File: src/rtl/rr_shift_arbiter_pkg.sv
// Shared types and constants for the round-robin shift arbiter.
package rr_shift_arbiter_pkg;

    localparam int unsigned RR_ARB_STALL_W   = 8;
    localparam logic [7:0]  RR_ARB_STALL_MAX = 8'd255;

    typedef enum logic {
        RR_IDLE  = 1'b0,
        RR_GRANT = 1'b1
    } rr_arb_state_t;

endpackage : rr_shift_arbiter_pkg

File: src/rtl/barrel_shift.sv
// Combinational barrel rotator; WIDTH must be a power of two so index math wraps naturally.
module barrel_shift #(
    parameter int unsigned WIDTH        = 8,
    parameter int unsigned SHIFT_W      = $clog2(WIDTH),
    parameter bit          ROTATE_RIGHT = 1'b1
) (
    input  logic [WIDTH-1:0]   data_in,
    input  logic [SHIFT_W-1:0] nshifts,
    output logic [WIDTH-1:0]   data_out_c
);

    logic [SHIFT_W-1:0] src;

    // Each output bit picks its source bit; right rotation maps out[i] = in[i + n].
    always_comb begin
        data_out_c = '0;
        src        = '0;
        for (int unsigned i = 0; i < WIDTH; i++) begin
            if (ROTATE_RIGHT) begin
                src = SHIFT_W'(i) + nshifts;
            end else begin
                src = SHIFT_W'(i) - nshifts;
            end
            data_out_c[i] = data_in[src];
        end
    end

endmodule : barrel_shift

File: src/rtl/rr_shift_arbiter.sv
// Round-robin arbiter with registered one-hot grant held under valid/ready.
// Optional feature: define RR_ARB_STALL_CNT_EN to add the saturating stall_cnt output.
module rr_shift_arbiter
    import rr_shift_arbiter_pkg::*;
#(
    parameter int unsigned N     = 8,
    parameter int unsigned IDX_W = $clog2(N)
) (
    input  logic             clock,
    input  logic             reset,
    input  logic [N-1:0]     req,
    input  logic             in_ready,
    output logic [N-1:0]     gnt,
    output logic             gnt_valid,
    output logic [IDX_W-1:0] gnt_idx
`ifdef RR_ARB_STALL_CNT_EN
    ,
    output logic [RR_ARB_STALL_W-1:0] stall_cnt
`endif
);

    rr_arb_state_t    state_q, state_d;
    logic [IDX_W-1:0] ptr_q, ptr_d;
    logic [N-1:0]     gnt_q, gnt_d;
    logic             gnt_valid_q, gnt_valid_d;
    logic [IDX_W-1:0] gnt_idx_q, gnt_idx_d;

    logic             accept;
    logic             has_req;
    logic [IDX_W-1:0] ptr_next;
    logic [N-1:0]     req_rot;
    logic [IDX_W-1:0] lowest_k;
    logic [IDX_W-1:0] winner;

    // Pointer for the upcoming selection: one past the accepted index, else unchanged.
    always_comb begin
        accept   = gnt_valid_q & in_ready;
        has_req  = |req;
        ptr_next = accept ? (gnt_idx_q + IDX_W'(1)) : ptr_q;
    end

    barrel_shift #(
        .WIDTH        (N),
        .SHIFT_W      (IDX_W),
        .ROTATE_RIGHT (1'b1)
    ) u_rot (
        .data_in    (req),
        .nshifts    (ptr_next),
        .data_out_c (req_rot)
    );

    // Lowest set bit of the rotated request, mapped back to an absolute index.
    always_comb begin
        lowest_k = '0;
        for (int i = N - 1; i >= 0; i--) begin
            if (req_rot[i]) begin
                lowest_k = IDX_W'(i);
            end
        end
        winner = ptr_next + lowest_k;
    end

    // Next-state and grant-register logic; grant is frozen until accepted.
    always_comb begin
        state_d     = state_q;
        ptr_d       = ptr_q;
        gnt_d       = gnt_q;
        gnt_valid_d = gnt_valid_q;
        gnt_idx_d   = gnt_idx_q;

        unique case (state_q)
            RR_IDLE: begin
                if (has_req) begin
                    gnt_d       = N'(1) << winner;
                    gnt_valid_d = 1'b1;
                    gnt_idx_d   = winner;
                    state_d     = RR_GRANT;
                end
            end
            RR_GRANT: begin
                if (accept) begin
                    ptr_d = ptr_next;
                    if (has_req) begin
                        gnt_d     = N'(1) << winner;
                        gnt_idx_d = winner;
                    end else begin
                        gnt_d       = '0;
                        gnt_valid_d = 1'b0;
                        gnt_idx_d   = '0;
                        state_d     = RR_IDLE;
                    end
                end
            end
            default: begin
                state_d = RR_IDLE;
            end
        endcase
    end

    // State and grant registers with synchronous reset.
    always_ff @(posedge clock) begin
        if (reset) begin
            state_q     <= RR_IDLE;
            ptr_q       <= '0;
            gnt_q       <= '0;
            gnt_valid_q <= 1'b0;
            gnt_idx_q   <= '0;
        end else begin
            state_q     <= state_d;
            ptr_q       <= ptr_d;
            gnt_q       <= gnt_d;
            gnt_valid_q <= gnt_valid_d;
            gnt_idx_q   <= gnt_idx_d;
        end
    end

    assign gnt       = gnt_q;
    assign gnt_valid = gnt_valid_q;
    assign gnt_idx   = gnt_idx_q;

`ifdef RR_ARB_STALL_CNT_EN
    logic [RR_ARB_STALL_W-1:0] stall_cnt_q, stall_cnt_d;

    // Saturating count of cycles a grant waits on the downstream; cleared on accept.
    always_comb begin
        stall_cnt_d = stall_cnt_q;
        if (accept) begin
            stall_cnt_d = '0;
        end else if (gnt_valid_q && (stall_cnt_q != RR_ARB_STALL_MAX)) begin
            stall_cnt_d = stall_cnt_q + RR_ARB_STALL_W'(1);
        end
    end

    // Stall counter register.
    always_ff @(posedge clock) begin
        if (reset) begin
            stall_cnt_q <= '0;
        end else begin
            stall_cnt_q <= stall_cnt_d;
        end
    end

    assign stall_cnt = stall_cnt_q;
`endif

endmodule : rr_shift_arbiter

File: config.mk
export PLATFORM = ihp-sg13g2
export DESIGN_NAME = rr_shift_arbiter
export DESIGN_NICKNAME = d
export VERILOG_FILES = /design/src/rtl/rr_shift_arbiter_pkg.sv /design/src/rtl/barrel_shift.sv /design/src/rtl/rr_shift_arbiter.sv
export SDC_FILE = /design/constraint.sdc
export NUM_CORES = 1
export LEC_CHECK = 0
export ABC_AREA = 1
export ABC_CLOCK_PERIOD_IN_PS = 5800
export BUFFER_PORTS_ARGS = -buffer_cell sg13g2_buf_2
export CORE_MARGIN = 22
export CORE_UTILIZATION = 46
export DETAILED_ROUTE_END_ITERATION = 10
export PLACE_DENSITY = 0.7
export SLEW_MARGIN = 20
export SYNTH_ARGS = -nofsm -noshare
export SYNTH_HDL_FRONTEND = slang
export SYNTH_SLANG_ARGS = --single-unit
File: constraint.sdc
create_clock -name clock -period 5.8 [get_ports clock]
set_input_delay 0.29 -clock clock [delete_from_list [all_inputs] [get_ports clock]]
set_output_delay 0.29 -clock clock [all_outputs]
set_load 0.02 [all_outputs]
* After elaboration in Yosys (flattened, before gate mapping) *
Index checks and enable logic that the tools add are counted.

storage, ports and cells
  memories = 0
  output and inout bits = 12
  register bits = 16
  bits in latches = 0
  bits in writable memories = 0
  memory bits (read-only) = 0
  word-level logic and storage cells = 72

operators by class
  bitwise operators = 2
  add/sub/neg operators = 9
  multiplexer cells = 40
  shifts and indexed selects = 1
  div/mod/pow operators = 0
  magnitude comparators = 8
  multiply operators = 0
  eq/ne operators = 3
  reductions and logical operators = 4

operators by type and width
  kind                 count
  $mux 3               12
  $lt 3x4->1 const B   8
  $bmux 1 s3           8
  $mux 8               3
  $pmux 8 s2           1
  $mux 1               13
  $add 3x3->3 const A  4
  $reduce_or 8->1      1
  $shl 1x3->8 const A  1
  $add 2x3->3 const A  2
  $pmux 3 s2           1
  $ne 2x2->1 const B   2
  $pmux 1 s2           2
  $reduce_and 2->1     2
  $add 1x3->3 const A  1
  $add 3x1->3 const B  1
  $add 3x3->3          1
  $reduce_and 3->1     1
  $ne 2x1->1 const B   1
  $and 1x1->1          1
  $not 1->1            1

* Logic depth before layout (Yosys ltp) *
Gate-level depths: netlist (run 1).

  depth in word-level cells = 18
  gate-level depth with buffers = 22

* By module *
Synthesis (run 1) repeated with hierarchy kept, for this count alone.

unflattened totals
  cell total of the unflattened synthesis = 218
  area, all modules = 2,578.3 um^2

by module, submodules not included
  module            area each (um^2)  seq. area each (um^2)  cells an instance  times used
  rr_shift_arbiter  1,734.6           783.8                  127                1
  barrel_shift      843.7             0.0                    91                 1

* Least setup slack after synthesis (run 1) *
OpenSTA, ideal clock, no wires.

  kind = reg2reg
  start = reg gnt_idx_q[0], in the netlist gnt_idx[0]
  end = reg gnt_q[1], in the netlist gnt[1]
  stages on the path, launching flop included = 18
  slack = 3.792 ns
  data required time = 5.674 ns
  arrival time = 1.882 ns
  path through = dfrbpq_1 nand3_1 nand2_2 nand3_1 nand2_2 nand2b_1 nand2_1 nor2_1 a21oi_2 nor2b_2 nand2_2 xnor2_1 nand3_1 nand2_2 nand2_1 nand2_2 nand2_1 a21oi_1

between the ends
  longest elaborated chain between the ends = 18
  elaborated cells between the ends (all ways) = 39

RTL lines
  element                       line                                            text
  start, declared               rr_shift_arbiter.sv:26                          logic [IDX_W-1:0] gnt_idx_q, gnt_idx_d;
  start signal, assigned        rr_shift_arbiter.sv:113                         gnt_idx_q <= gnt_idx_d;
  $add 3x1->3 (*)               rr_shift_arbiter.sv:39                          ptr_next = accept ? (gnt_idx_q + IDX_W'(1)) : ptr_q;
  $mux 3 (*)                    rr_shift_arbiter.sv:39
  $add 3x3->3                   barrel_shift.sv:20                              src = SHIFT_W'(i) + nshifts;
  $bmux 1 s3                    barrel_shift.sv:24                              data_out_c[i] = data_in[src];
  $mux 1 (not written as such)  barrel_shift.sv:24
  $mux 3 (8 in a row)           rr_shift_arbiter.sv:56                          if (req_rot[i]) begin
  $add 3x3->3 (*)               rr_shift_arbiter.sv:60                          winner = ptr_next + lowest_k;
  $shl 1x3->8 (*)               rr_shift_arbiter.sv:74, rr_shift_arbiter.sv:84
  $mux 8                        rr_shift_arbiter.sv:83                          if (has_req) begin
  $mux 8                        rr_shift_arbiter.sv:81                          if (accept) begin
  $pmux 8 s2 (*)                rr_shift_arbiter.sv:71                          unique case (state_q)
  end signal, assigned          rr_shift_arbiter.sv:111                         gnt_q <= gnt_d;
  end, declared                 rr_shift_arbiter.sv:24                          logic [N-1:0] gnt_q, gnt_d;

Every way passes the cells marked *; elsewhere a longest branch is shown, timed or not. The select of a mux whose other input is x is not followed.
A chain may end at the register's enable or synchronous reset.

* Worst setup path after layout (run 1) *
  start = reg gnt_idx_q[0], in the netlist gnt_idx[0]
  end = reg gnt_idx_q[2], in the netlist gnt_idx[2]

between the ends
  longest elaborated chain between the ends = 17
  elaborated cells between the ends (all ways) = 38

RTL lines
  element                       line
  $add 3x1->3 (*)               rr_shift_arbiter.sv:39
  $mux 3 (*)                    rr_shift_arbiter.sv:39
  $add 3x3->3                   barrel_shift.sv:20
  $bmux 1 s3                    barrel_shift.sv:24
  $mux 1 (not written as such)  barrel_shift.sv:24
  $mux 3 (8 in a row)           rr_shift_arbiter.sv:56
  $add 3x3->3 (*)               rr_shift_arbiter.sv:60
  $mux 3                        rr_shift_arbiter.sv:83
  $mux 3                        rr_shift_arbiter.sv:81
  $pmux 3 s2 (*)                rr_shift_arbiter.sv:71

Marks and branches as above.

==> out/results.ini, run 1 <==
[die]
io-pin-count = 23
coreArea_um2 = 5340
dieArea_um2 = 14100
die_w_um = 119
taps = 0
initial_utilization_pct = 47.9
dieHeight_um = 119
rows = 19

[timing]
slew_headroom_pct = 88.9
rsz0062_at_grt = no
fin_tns_setup_ns = 0
fmax_mhz = 433
skew_ns = 0.00259
finalHoldViolations = 0
hold_ws_ns = 0.258
tightest_slew_ns = 0.278
setup-violations-final = 0
slew_viol_final = 0
min_period_over_period_pct = 39.8
fanout_violations = 0
finalCriticalPeriod_ns = 2.31
fin_ws_ns = 3.49

[setup_path]
reg2regPathDepth = 17
worstPathRequired_ns = 5.86
path_cells = nand3_1, nand2_2, nand3_1, nand2_2, nand2b_1, nand2_1, nor2_1, a21oi_2, nor2b_2, nand2_2, xnor2_1, nand3_1, nand2_2, nand2_2, nand2_2, nand2_1, a21oi_1
rrSetupSlack_ns = 3.49
worst_setup_path_end_kind = flip-flop
cp.buffers_inverters = 0
worst_path_most_repeated_cell = nand2_2
arrival_ns = 2.36
slowest_stage = dfrbpq_1
critical-path-max-stage-delay_ns = 0.28
cp-start-kind = flip-flop
r2r_start = gnt_idx[0]
path_delay_family = simple AND/OR/NAND/NOR gates
rr_endpoint = gnt_idx[2]
startpoint = gnt_idx[0]
critPathKind = flip-flop to flip-flop
worst-path-max-fanout = 8

[clock_tree]
clkSinkCount = 16
clockRootBuffer = buf_4
cts_tree = built
cts_setup_buffers = 0
worstSkewPairLatency_ns = 0.18
htreeDepth = 2
cts_resized = 0
hold_buffers = 0
clockBufferDepth = 2
clk_pin_slew_worst_paths_ns = 0.04
cts_made_buffers = 5

[route]
routed_wl_um = 4700
wl_metal2_um = 2690
route.detailed.drc = 0
dr_wl_metal3_um = 1950
wl_per_cell_um = 17.8
drtPass1Iterations = 4
drt-vias-per-instance = 5.38
num_vias = 1419
wl_metal4_um = 63
antenna_left = 0
drtIter0Drc = 86

[logic_synthesis]
synth_most_common_cell = nand2_1
yosysUniqueCellTypes = 23
yosysTopAreaCellShare_pct = 30.6
syn_avg_cell_area_um2 = 11.6
ys_ff_latch = 16
synth_area_leaders = dfrbpq_1, nand2_1, nand3_1, xnor2_1, a21oi_1
ys_seq_area_share_pct = 30.6
synthCells = 220
synth_top_cell_by_area = dfrbpq_1
synth_ff_type = dfrbpq_1
ys_warn_count = 1
synth_area_um2 = 2560
synth_common_cells = nand2_1, nand3_1, a21oi_1

[global_routing]
grt_util_all_layers_pct = 5.00
grt.overflow.total = 0
grt_max_degree = 9
antenna_found_initial = 0
grt_pass1_vias = 1443
grt_pass1_wl_um = 7960

[placement]
place_ws_ns = 3.44
port_buffers = 22
dpl-instance-area_um2 = 2880
dp_hpwl_um = 4010
gp_congestion = 0.470

[worst_hold_path]
min_from = reset
holdPathStages = 2
hold_path_class = primary input to flip-flop
hold-path-endpoint = gnt_idx[1]

[layout]
drive_gt1_share_pct = 17.4
fin_nets = 277
n_antenna_cell = 0
fill_cells = 343
area_growth_pct = 15.2
finalInstanceArea_um2 = 2950

[power]
vdd_ir_drop_max_uv = 2210
powerDensity_nw_per_um2 = 116
leakagePower_uw = 0.156

[status]
outcome = complete, no violations

[flow_run]
drv_cap = 0

-- area by class of cell --
type / instances / area, µm² / area share [%]
multi-input combinational: 187 / 1670 / 56.6
sequential: 16 / 784 / 26.6
timing repair buffer: 26 / 229 / 7.75
tie: 16 / 116 / 3.94
inverter: 14 / 78.0 / 2.64
clock buffer: 5 / 72.6 / 2.46
-- worst register-to-register path: stages (launching register included) --
cell and delay (ns):
dfrbpq_1 0.28, nand3_1 0.19, nand2_2 0.10, nand3_1 0.25, nand2_2 0.11, nand2b_1 0.09, nand2_1 0.05, nor2_1 0.05
a21oi_2 0.08, nor2b_2 0.15, nand2_2 0.06, xnor2_1 0.20, nand3_1 0.22, nand2_2 0.07, nand2_2 0.05, nand2_2 0.07
nand2_1 0.07, a21oi_1 0.08
-- how the worst max path moves through the flow --
| stage | end | depth (start not counted) |
|---|---|---|
| after floorplan | gnt[1] | 17 |
| after global placement | gnt[4] | 18 |
| after detailed placement | gnt_idx[2] | 18 |
| after CTS | gnt_idx[2] | 17 |
| after global routing | gnt_idx[2] | 17 |
| final | gnt_idx[2] | 17 |
-- cell usage in the layout, fill, tap and decap left out, types with 3 or more instances in the layout --
master,synthesis,final
nand2_1,80,80
nand3_1,27,27
buf_2,0,22
a21oi_1,18,18
dfrbpq_1,16,16
tiehi,1,16
nand2_2,13,13
inv_1,13,13
xnor2_1,12,12
nand2b_1,12,12
nor2_1,7,7
buf_4,0,5
o21ai_1,4,4
buf_1,1,4
nor2b_2,3,3
-- per-layer routing --
metal | global-route usage (%) | vias to the layer above | share of wire, %
Metal1 | - | 794 | -
Metal2 | 13.4 | 611 | 57
Metal3 | 7.41 | 14 | 41
Metal4 | 0 | 0 | 1.3
Metal5 | 0 | - | 0
-- registers in the layout (all words and copies together), names as in the netlist --
name / flops
state_q: 1
gnt_valid: 1
gnt: 8
ptr_q: 3
gnt_idx: 3
-- where the power goes --
| group | internal (µW) | total (µW) | switching [µW] |
|---|---|---|---|
| Sequential | 163 | 169 | 5.94 |
| Combinational | 45.8 | 117 | 71.0 |
| Clock | 31.5 | 56.3 | 24.7 |
| Total | 241 | 342 | 102 |
-- cell families (layout without fill, tap and decap cells) --
group           count (synthesis)  after routing  share of synthesized area [%]
compound gates                 24             24                           8.85
other cells                     1             16                          0.283
xor+xnor                       14             14                           7.93
buf+inv                        16             45                           3.90
flops                          16             16                           30.6
simple gates                  149            149                           48.4
-- metrics by stage --
step / total power, µW / util [%] / instances
2_1_floorplan: 259 / - / 235
4_1_cts: 345 / 55.2 / 264
3_3_place_gp: 286 / 53.9 / 259
3_5_place_dp: 288 / 53.9 / 259
6_report: 342 / 55.2 / 264
5_1_grt: 364 / 55.2 / 264
(Power assumes the default switching activity.)
==> inputs of run 2 (changes only) <==
--- a/config.mk
+++ b/config.mk
@@ -6,12 +6,12 @@
 export NUM_CORES = 1
 export LEC_CHECK = 0
 export ABC_AREA = 1
-export ABC_CLOCK_PERIOD_IN_PS = 5800
+export ABC_CLOCK_PERIOD_IN_PS = 1900
 export BUFFER_PORTS_ARGS = -buffer_cell sg13g2_buf_2
 export CORE_MARGIN = 22
 export CORE_UTILIZATION = 46
 export DETAILED_ROUTE_END_ITERATION = 10
-export PLACE_DENSITY = 0.7
+export PLACE_DENSITY = 0.73
 export SLEW_MARGIN = 20
 export SYNTH_ARGS = -nofsm -noshare
 export SYNTH_HDL_FRONTEND = slang
==> constraint.sdc (replaced) <==
create_clock -name clock -period 1.9 [get_ports clock]
set_input_delay 0.095 -clock clock [delete_from_list [all_inputs] [get_ports clock]]
set_output_delay 0.095 -clock clock [all_outputs]
set_load 0.02 [all_outputs]
==> run 2 against run 1 <==
  * The run now ends with negative setup slack unresolved
  * Register-to-register slack worse by 3.7 ns
  * Clock-buffer cell count up 3
  * Total power rose to 3.7 times the previous value
  * Sequential power rose to 3.1 times the previous value
  * Critical path depth up 7
  * Highest routed layer unchanged
  * Clock skew up 0.0074 ns
  * Worst hold slack worse by 0.20 ns
  * Final area up 27%
  * Combinational power rose to 4.6 times the previous value
==> out/results.ini, run 2 (synthesis gave the netlist of run 1 again) <==
[power]
comb_power_share_pct = 42.8  ; +8.7 points
clock_power_share_pct = 16.1  ; -0.3 points
vdd_ir_drop_max_uv = 4090  ; +85%
p_seq_share_pct = 41.1  ; -8.3 points
p_switching_uw = 415  ; +310%
intPower_uw = 846  ; +250%
powerDensity_nw_per_um2 = 335  ; +190%
leakagePower_uw = 0.120  ; -23%
switching_share_pct = 32.9  ; +3.2 points

[layout]
fin_nets = 358  ; +29%
final_common_cell = buf_1
finalInstanceArea_um2 = 3760  ; +27%
area_growth_pct = 46.7
final_cell_mix = buf_1, nand2_1, nand2_2
largest_reg_flops = 8  ; unchanged
n_antenna_cell = 0  ; unchanged
drive_gt1_share_pct = 27.6  ; +10 points

[setup_path]
cp-start-kind = flip-flop
rr_endpoint = ptr_q[2]
path_cells = nand2_2, xnor2_1, buf_1, buf_1, buf_1, buf_1, buf_1, buf_1, buf_1, buf_2, buf_1, buf_1, buf_1, buf_1, buf_1, buf_1, buf_1, buf_1, buf_1, buf_1, buf_1, buf_2, inv_2, a21oi_2
path_delay_family = buffers and inverters
worstPathRequired_ns = 1.97  ; -3.89 ns
critPathKind = flip-flop to flip-flop
worst_path_most_repeated_cell = buf_1
r2r_start = gnt_idx[0]
critical-path-max-stage-delay_ns = 0.24  ; -0.04 ns
rrSetupSlack_ns = -0.19  ; -3.68 ns
worst_setup_path_end_kind = flip-flop
worst-path-max-fanout = 8  ; unchanged
slowest_stage = dfrbpq_2
arrival_ns = 2.16  ; -0.20 ns
reg2regPathDepth = 24  ; +7
cp.buffers_inverters = 21  ; +21

[route]
drt-vias-per-instance = 5.43  ; +1.0%
routed_wl_um = 6900  ; +47%
num_vias = 1890  ; +33%
wl_metal2_um = 3940  ; +47%
drtIter0Drc = 136  ; +58%
drtPass1Iterations = 4  ; unchanged
antenna_left = 0  ; unchanged
wl_per_cell_um = 19.8  ; +11%
dr_wl_metal3_um = 2440  ; +25%
route.detailed.drc = 0  ; unchanged
wl_metal4_um = 523  ; +730%

[timing]
setup-violations-final = 12  ; +12
fmax_mhz = 479  ; +10%
fanout_violations = 0  ; unchanged
hold_ws_ns = 0.0615  ; -0.196 ns
min_period_over_period_pct = 110  ; +70 points
finalCriticalPeriod_ns = 2.09  ; -0.218 ns
fin_ws_ns = -0.189  ; -3.68 ns
finalHoldViolations = 0  ; unchanged
slew_viol_final = 0  ; unchanged
slew_headroom_pct = 86.5  ; -2.4 points
tightest_slew_ns = 0.339  ; +0.0609 ns
skew_ns = 0.00998  ; +0.00740 ns
rsz0062_at_grt = yes

[worst_hold_path]
hold-path-endpoint = gnt_idx[2]
hold_path_class = primary input to flip-flop
min_from = reset
holdPathStages = 2  ; unchanged

[clock_tree]
clkSinkCount = 16  ; unchanged
worstSkewPairLatency_ns = 0.19  ; about the same
htreeDepth = 2  ; unchanged
cts_tree = built
cts_made_buffers = 5  ; unchanged
clockBufferDepth = 2  ; unchanged
clockRootBuffer = buf_4
clk_pin_slew_worst_paths_ns = 0.04  ; about the same

[die]
io-pin-count = 23  ; unchanged
initial_utilization_pct = 47.9  ; unchanged
die_w_um = 119  ; unchanged
rows = 19  ; unchanged
dieHeight_um = 119  ; unchanged
dieArea_um2 = 14100  ; unchanged
coreArea_um2 = 5340  ; unchanged
taps = 0  ; unchanged

[flow_run]
drv_cap = 0  ; unchanged

[placement]
dp_hpwl_um = 4230  ; +5.6%
port_buffers = 22  ; unchanged
gp_congestion = 0.487  ; +3.6%
dpl-instance-area_um2 = 3070  ; +6.7%

[global_routing]
grt_pass1_vias = 1800  ; +25%
grt.overflow.total = 0  ; unchanged
antenna_found_initial = 0  ; unchanged
grt_util_all_layers_pct = 6.77  ; +1.8 points
grt_pass1_wl_um = 10700  ; +35%
grt_max_degree = 9  ; unchanged

[status]
outcome = finished, violations left
violations = negative setup slack

run 2: metrics by stage:
| stage | setup TNS, ns | utilization (%) | total power [µW] | worst slack (ns) | instances |
|---|---|---|---|---|---|
| floorplan | -0.0456 | - | 793 | -0.00948 | 235 |
| global placement | -0.299 | 57.5 | 908 | -0.0625 | 282 |
| detailed placement | -0.793 | 57.5 | 915 | -0.0955 | 282 |
| CTS | 0 | 68.4 | 1190 | 0.00118 | 341 |
| global route | -3.45 | 70.4 | 1330 | -0.328 | 348 |
| finish | -1.54 | 70.4 | 1260 | -0.189 | 348 |
run 2: repair_timing:
action / CTS / global route
setup buffers: 52 / 9
endpoints found under the setup margin: 10 / 12
resized for setup: 28 / 17
hold buffers: 0 / 0
pin swaps: 17 / 11
run 2: power groups by stage:
stage | clock (µW) | sequential (µW) | combinational [µW]
2_1_floorplan | 0 | 535 | 258
3_3_place_gp | 0 | 521 | 387
3_5_place_dp | 0 | 522 | 393
4_1_cts | 201 | 518 | 472
5_1_grt | 216 | 521 | 592
6_report | 202 | 519 | 540
run 2: how the worst max path moves through the flow:
stage	startpoint	end	slack (ns)	cells after the start
2_1_floorplan	gnt_idx[0]	gnt[4]	-0.009	17
3_3_place_gp	gnt_idx[0]	gnt[7]	-0.06	18
3_5_place_dp	gnt_idx[0]	gnt[6]	-0.1	17
4_1_cts	gnt_valid	gnt[6]	0.001	21
5_1_grt	gnt_idx[0]	ptr_q[2]	-0.33	24
6_report	gnt_idx[0]	ptr_q[2]	-0.19	24
run 2: final cells by class:
type / count / area [µm²]
fill: 279 / 1580
multi-input combinational: 187 / 1800
timing repair buffer: 107 / 878
inverter: 14 / 85.3
tie: 16 / 116
sequential: 16 / 789
clock buffer: 8 / 94.3
run 2: routing by layer:
layer | track usage [%] | share of wire (%)
Metal4 | 0.443 | 7.6
Metal2 | 20.2 | 57
Metal3 | 8.18 | 35
Metal5 | 0 | 0
==> inputs of run 3 (changes only) <==
--- a/config.mk
+++ b/config.mk
@@ -7,7 +7,7 @@
 export LEC_CHECK = 0
 export ABC_AREA = 1
 export ABC_CLOCK_PERIOD_IN_PS = 1900
-export BUFFER_PORTS_ARGS = -buffer_cell sg13g2_buf_2
+export BUFFER_PORTS_ARGS = -buffer_cell sg13g2_buf_4
 export CORE_MARGIN = 22
 export CORE_UTILIZATION = 46
 export DETAILED_ROUTE_END_ITERATION = 10
==> run 3 against run 2 <==
  * The flow still finishes with violations (negative setup slack)
  * Sequential power hardly changed
  * Sequential cell count stayed put
  * Combinational power is 14% lower
  * Sequential share of layout area up 1.2 points
  * Critical path type unchanged
  * Highest routed layer unchanged
  * Worst hold slack got worse by 0.0064 ns
  * Fmax up 7.1%
  * Critical path depth is 6 lower
  * Core utilization down 3.9 points
  * Routed wire length fell by 24%
==> out/results.ini, run 3 (synthesis gave the netlist of run 1 again) <==
[timing]
rsz0062_at_grt = yes
skew_ns = 0.00533  ; -0.00466 ns
slew_viol_final = 0  ; unchanged
slew_headroom_pct = 88.3  ; +1.8 points
finalCriticalPeriod_ns = 1.95  ; -0.138 ns
finalHoldViolations = 0  ; unchanged
setup-violations-final = 9  ; -3
tightest_slew_ns = 0.293  ; -0.0459 ns
fmax_mhz = 512  ; +7.1%
fin_tns_setup_ns = -0.337  ; +1.20 ns
fin_ws_ns = -0.0513  ; +0.138 ns
min_period_over_period_pct = 103  ; -7.3 points
fanout_violations = 0  ; unchanged

[power]
powerDensity_nw_per_um2 = 330  ; -1.5%
total_power_uw = 1170  ; -6.9%
switching_share_pct = 29.8  ; -3.0 points
p_seq_share_pct = 44.1  ; +3.0 points
comb_power_share_pct = 39.4  ; -3.4 points
vdd_ir_drop_max_uv = 2930  ; -28%
leakagePower_uw = 0.127  ; +6.1%
p_switching_uw = 350  ; -16%
intPower_uw = 823  ; -2.7%
clock_power_share_pct = 16.5  ; +0.4 points

[clock_tree]
clkSinkCount = 16  ; unchanged
worstSkewPairLatency_ns = 0.18  ; about the same
cts_made_buffers = 5  ; unchanged
clockBufferDepth = 2  ; unchanged
cts_tree = built
clockRootBuffer = buf_4
clk_pin_slew_worst_paths_ns = 0.04  ; about the same
hold_buffers = 0  ; unchanged
htreeDepth = 2  ; unchanged

[placement]
port_buffers = 22  ; unchanged
gp_congestion = 0.489  ; +0.33%
dp_hpwl_um = 4080  ; -3.5%
dpl-instance-area_um2 = 3230  ; +5.3%

[global_routing]
grt_util_all_layers_pct = 5.30  ; -1.5 points
antenna_found_initial = 0  ; unchanged
grt_pass1_wl_um = 8570  ; -20%
grt_max_degree = 9  ; unchanged
grt_pass1_vias = 1578  ; -12%
grt.overflow.total = 0  ; unchanged

[route]
route.detailed.drc = 0  ; unchanged
wl_per_cell_um = 16.7  ; -16%
dr_wl_metal3_um = 1970  ; -19%
drtPass1Iterations = 4  ; unchanged
routed.top_layer = Metal4
num_vias = 1584  ; -16%
wl_metal2_um = 3140  ; -20%
routed_wl_um = 5250  ; -24%
drt-vias-per-instance = 5.04  ; -7.1%
drtIter0Drc = 92  ; -32%
antenna_left = 0  ; unchanged
wl_metal4_um = 142  ; -73%

[die]
dieHeight_um = 119  ; unchanged
io-pin-count = 23  ; unchanged
initial_utilization_pct = 47.9  ; unchanged
coreArea_um2 = 5340  ; unchanged
taps = 0  ; unchanged
die_w_um = 119  ; unchanged
rows = 19  ; unchanged
dieArea_um2 = 14100  ; unchanged

[status]
outcome = finished, violations left
violations = negative setup slack

[setup_path]
worst_setup_path_end_kind = flip-flop
cp-start-kind = flip-flop
worst-path-max-fanout = 7  ; -1
worstPathRequired_ns = 1.96  ; about the same
critPathKind = flip-flop to flip-flop
arrival_ns = 2.01  ; -0.15 ns

[layout]
n_antenna_cell = 0  ; unchanged
drive_gt1_share_pct = 23.2  ; -4.3 points
area_growth_pct = 38.7
utilization_pct = 66.5  ; -3.9 points
final_cell_mix = nand2_1, buf_1, buf_4
largest_reg_flops = 8  ; unchanged
final_common_cell = nand2_1
fin_nets = 324  ; -9.5%
fill_cells = 314  ; +13%
finalInstanceArea_um2 = 3550  ; -5.5%

[worst_hold_path]
hold_path_class = primary input to flip-flop

[flow_run]
drv_cap = 0  ; unchanged

## run 3: final timing paths
check,cells after the start,slack (ns),from,endpoint
setup / recovery,18,-0.05,gnt_idx[0],gnt[1]
hold reg to reg,2,0.31,gnt[7],gnt[7]
setup reg to reg,18,-0.05,gnt_idx[0],gnt[1]
hold / removal,2,0.06,reset,gnt_idx[2]
## run 3: power by group through the flow
stage               Sequential [µW]  Clock (µW)  Combinational (µW)
floorplan                       535           0                 258
global placement                521           0                 412
detailed placement              521           0                 417
CTS                             516         200                 434
global route                    520         213                 515
finish                          517         194                 462
## run 3: per-stage QoR
stage | instances | hold WS (ns) | worst slack (ns)
6_report | 314 | 0.0551 | -0.0513
3_3_place_gp | 288 | 0.243 | -0.0662
4_1_cts | 303 | 0.0507 | 0.000453
5_1_grt | 314 | 0.0463 | -0.259
3_5_place_dp | 288 | 0.248 | -0.0943
2_1_floorplan | 235 | 0.148 | -0.00948
## run 3: repair_timing
item	in CTS	in global routing
setup buffers	7	12
cloned	0	0
pin swaps	8	15
resized for setup	8	14
setup endpoints to repair	10	11
## run 3: final cells by class
cell class	count	area, µm²	share of cell area, %
sequential	16	789	22.2
multi-input combinational	187	1730	48.7
tie	16	116	3.27
timing repair buffer	73	744	20.9
clock buffer	8	94.3	2.66
inverter	14	79.8	2.25
## run 3: worst max-delay path, stage by stage (launching register included)
cell      delay (ns)
dfrbpq_2        0.23
nand2_2         0.07
xnor2_1         0.16
nand2_1         0.12
nand2_2         0.10
xnor2_1         0.12
nand3_1         0.14
nand2_1         0.07
nand2_2         0.05
nand2_1         0.05
nand2_2         0.05
nand2_2         0.04
xnor2_1         0.11
nand3_1         0.18
buf_1           0.11
nand3_1         0.05
nand2_2         0.08
nand2_1         0.05
a21oi_1         0.06
## run 3: routing by layer
metal | up-vias | track usage, %
Metal3 | 27 | 7.13
Metal5 | - | 0
Metal2 | 668 | 15.2
Metal4 | 0 | 0
Metal1 | 889 | -
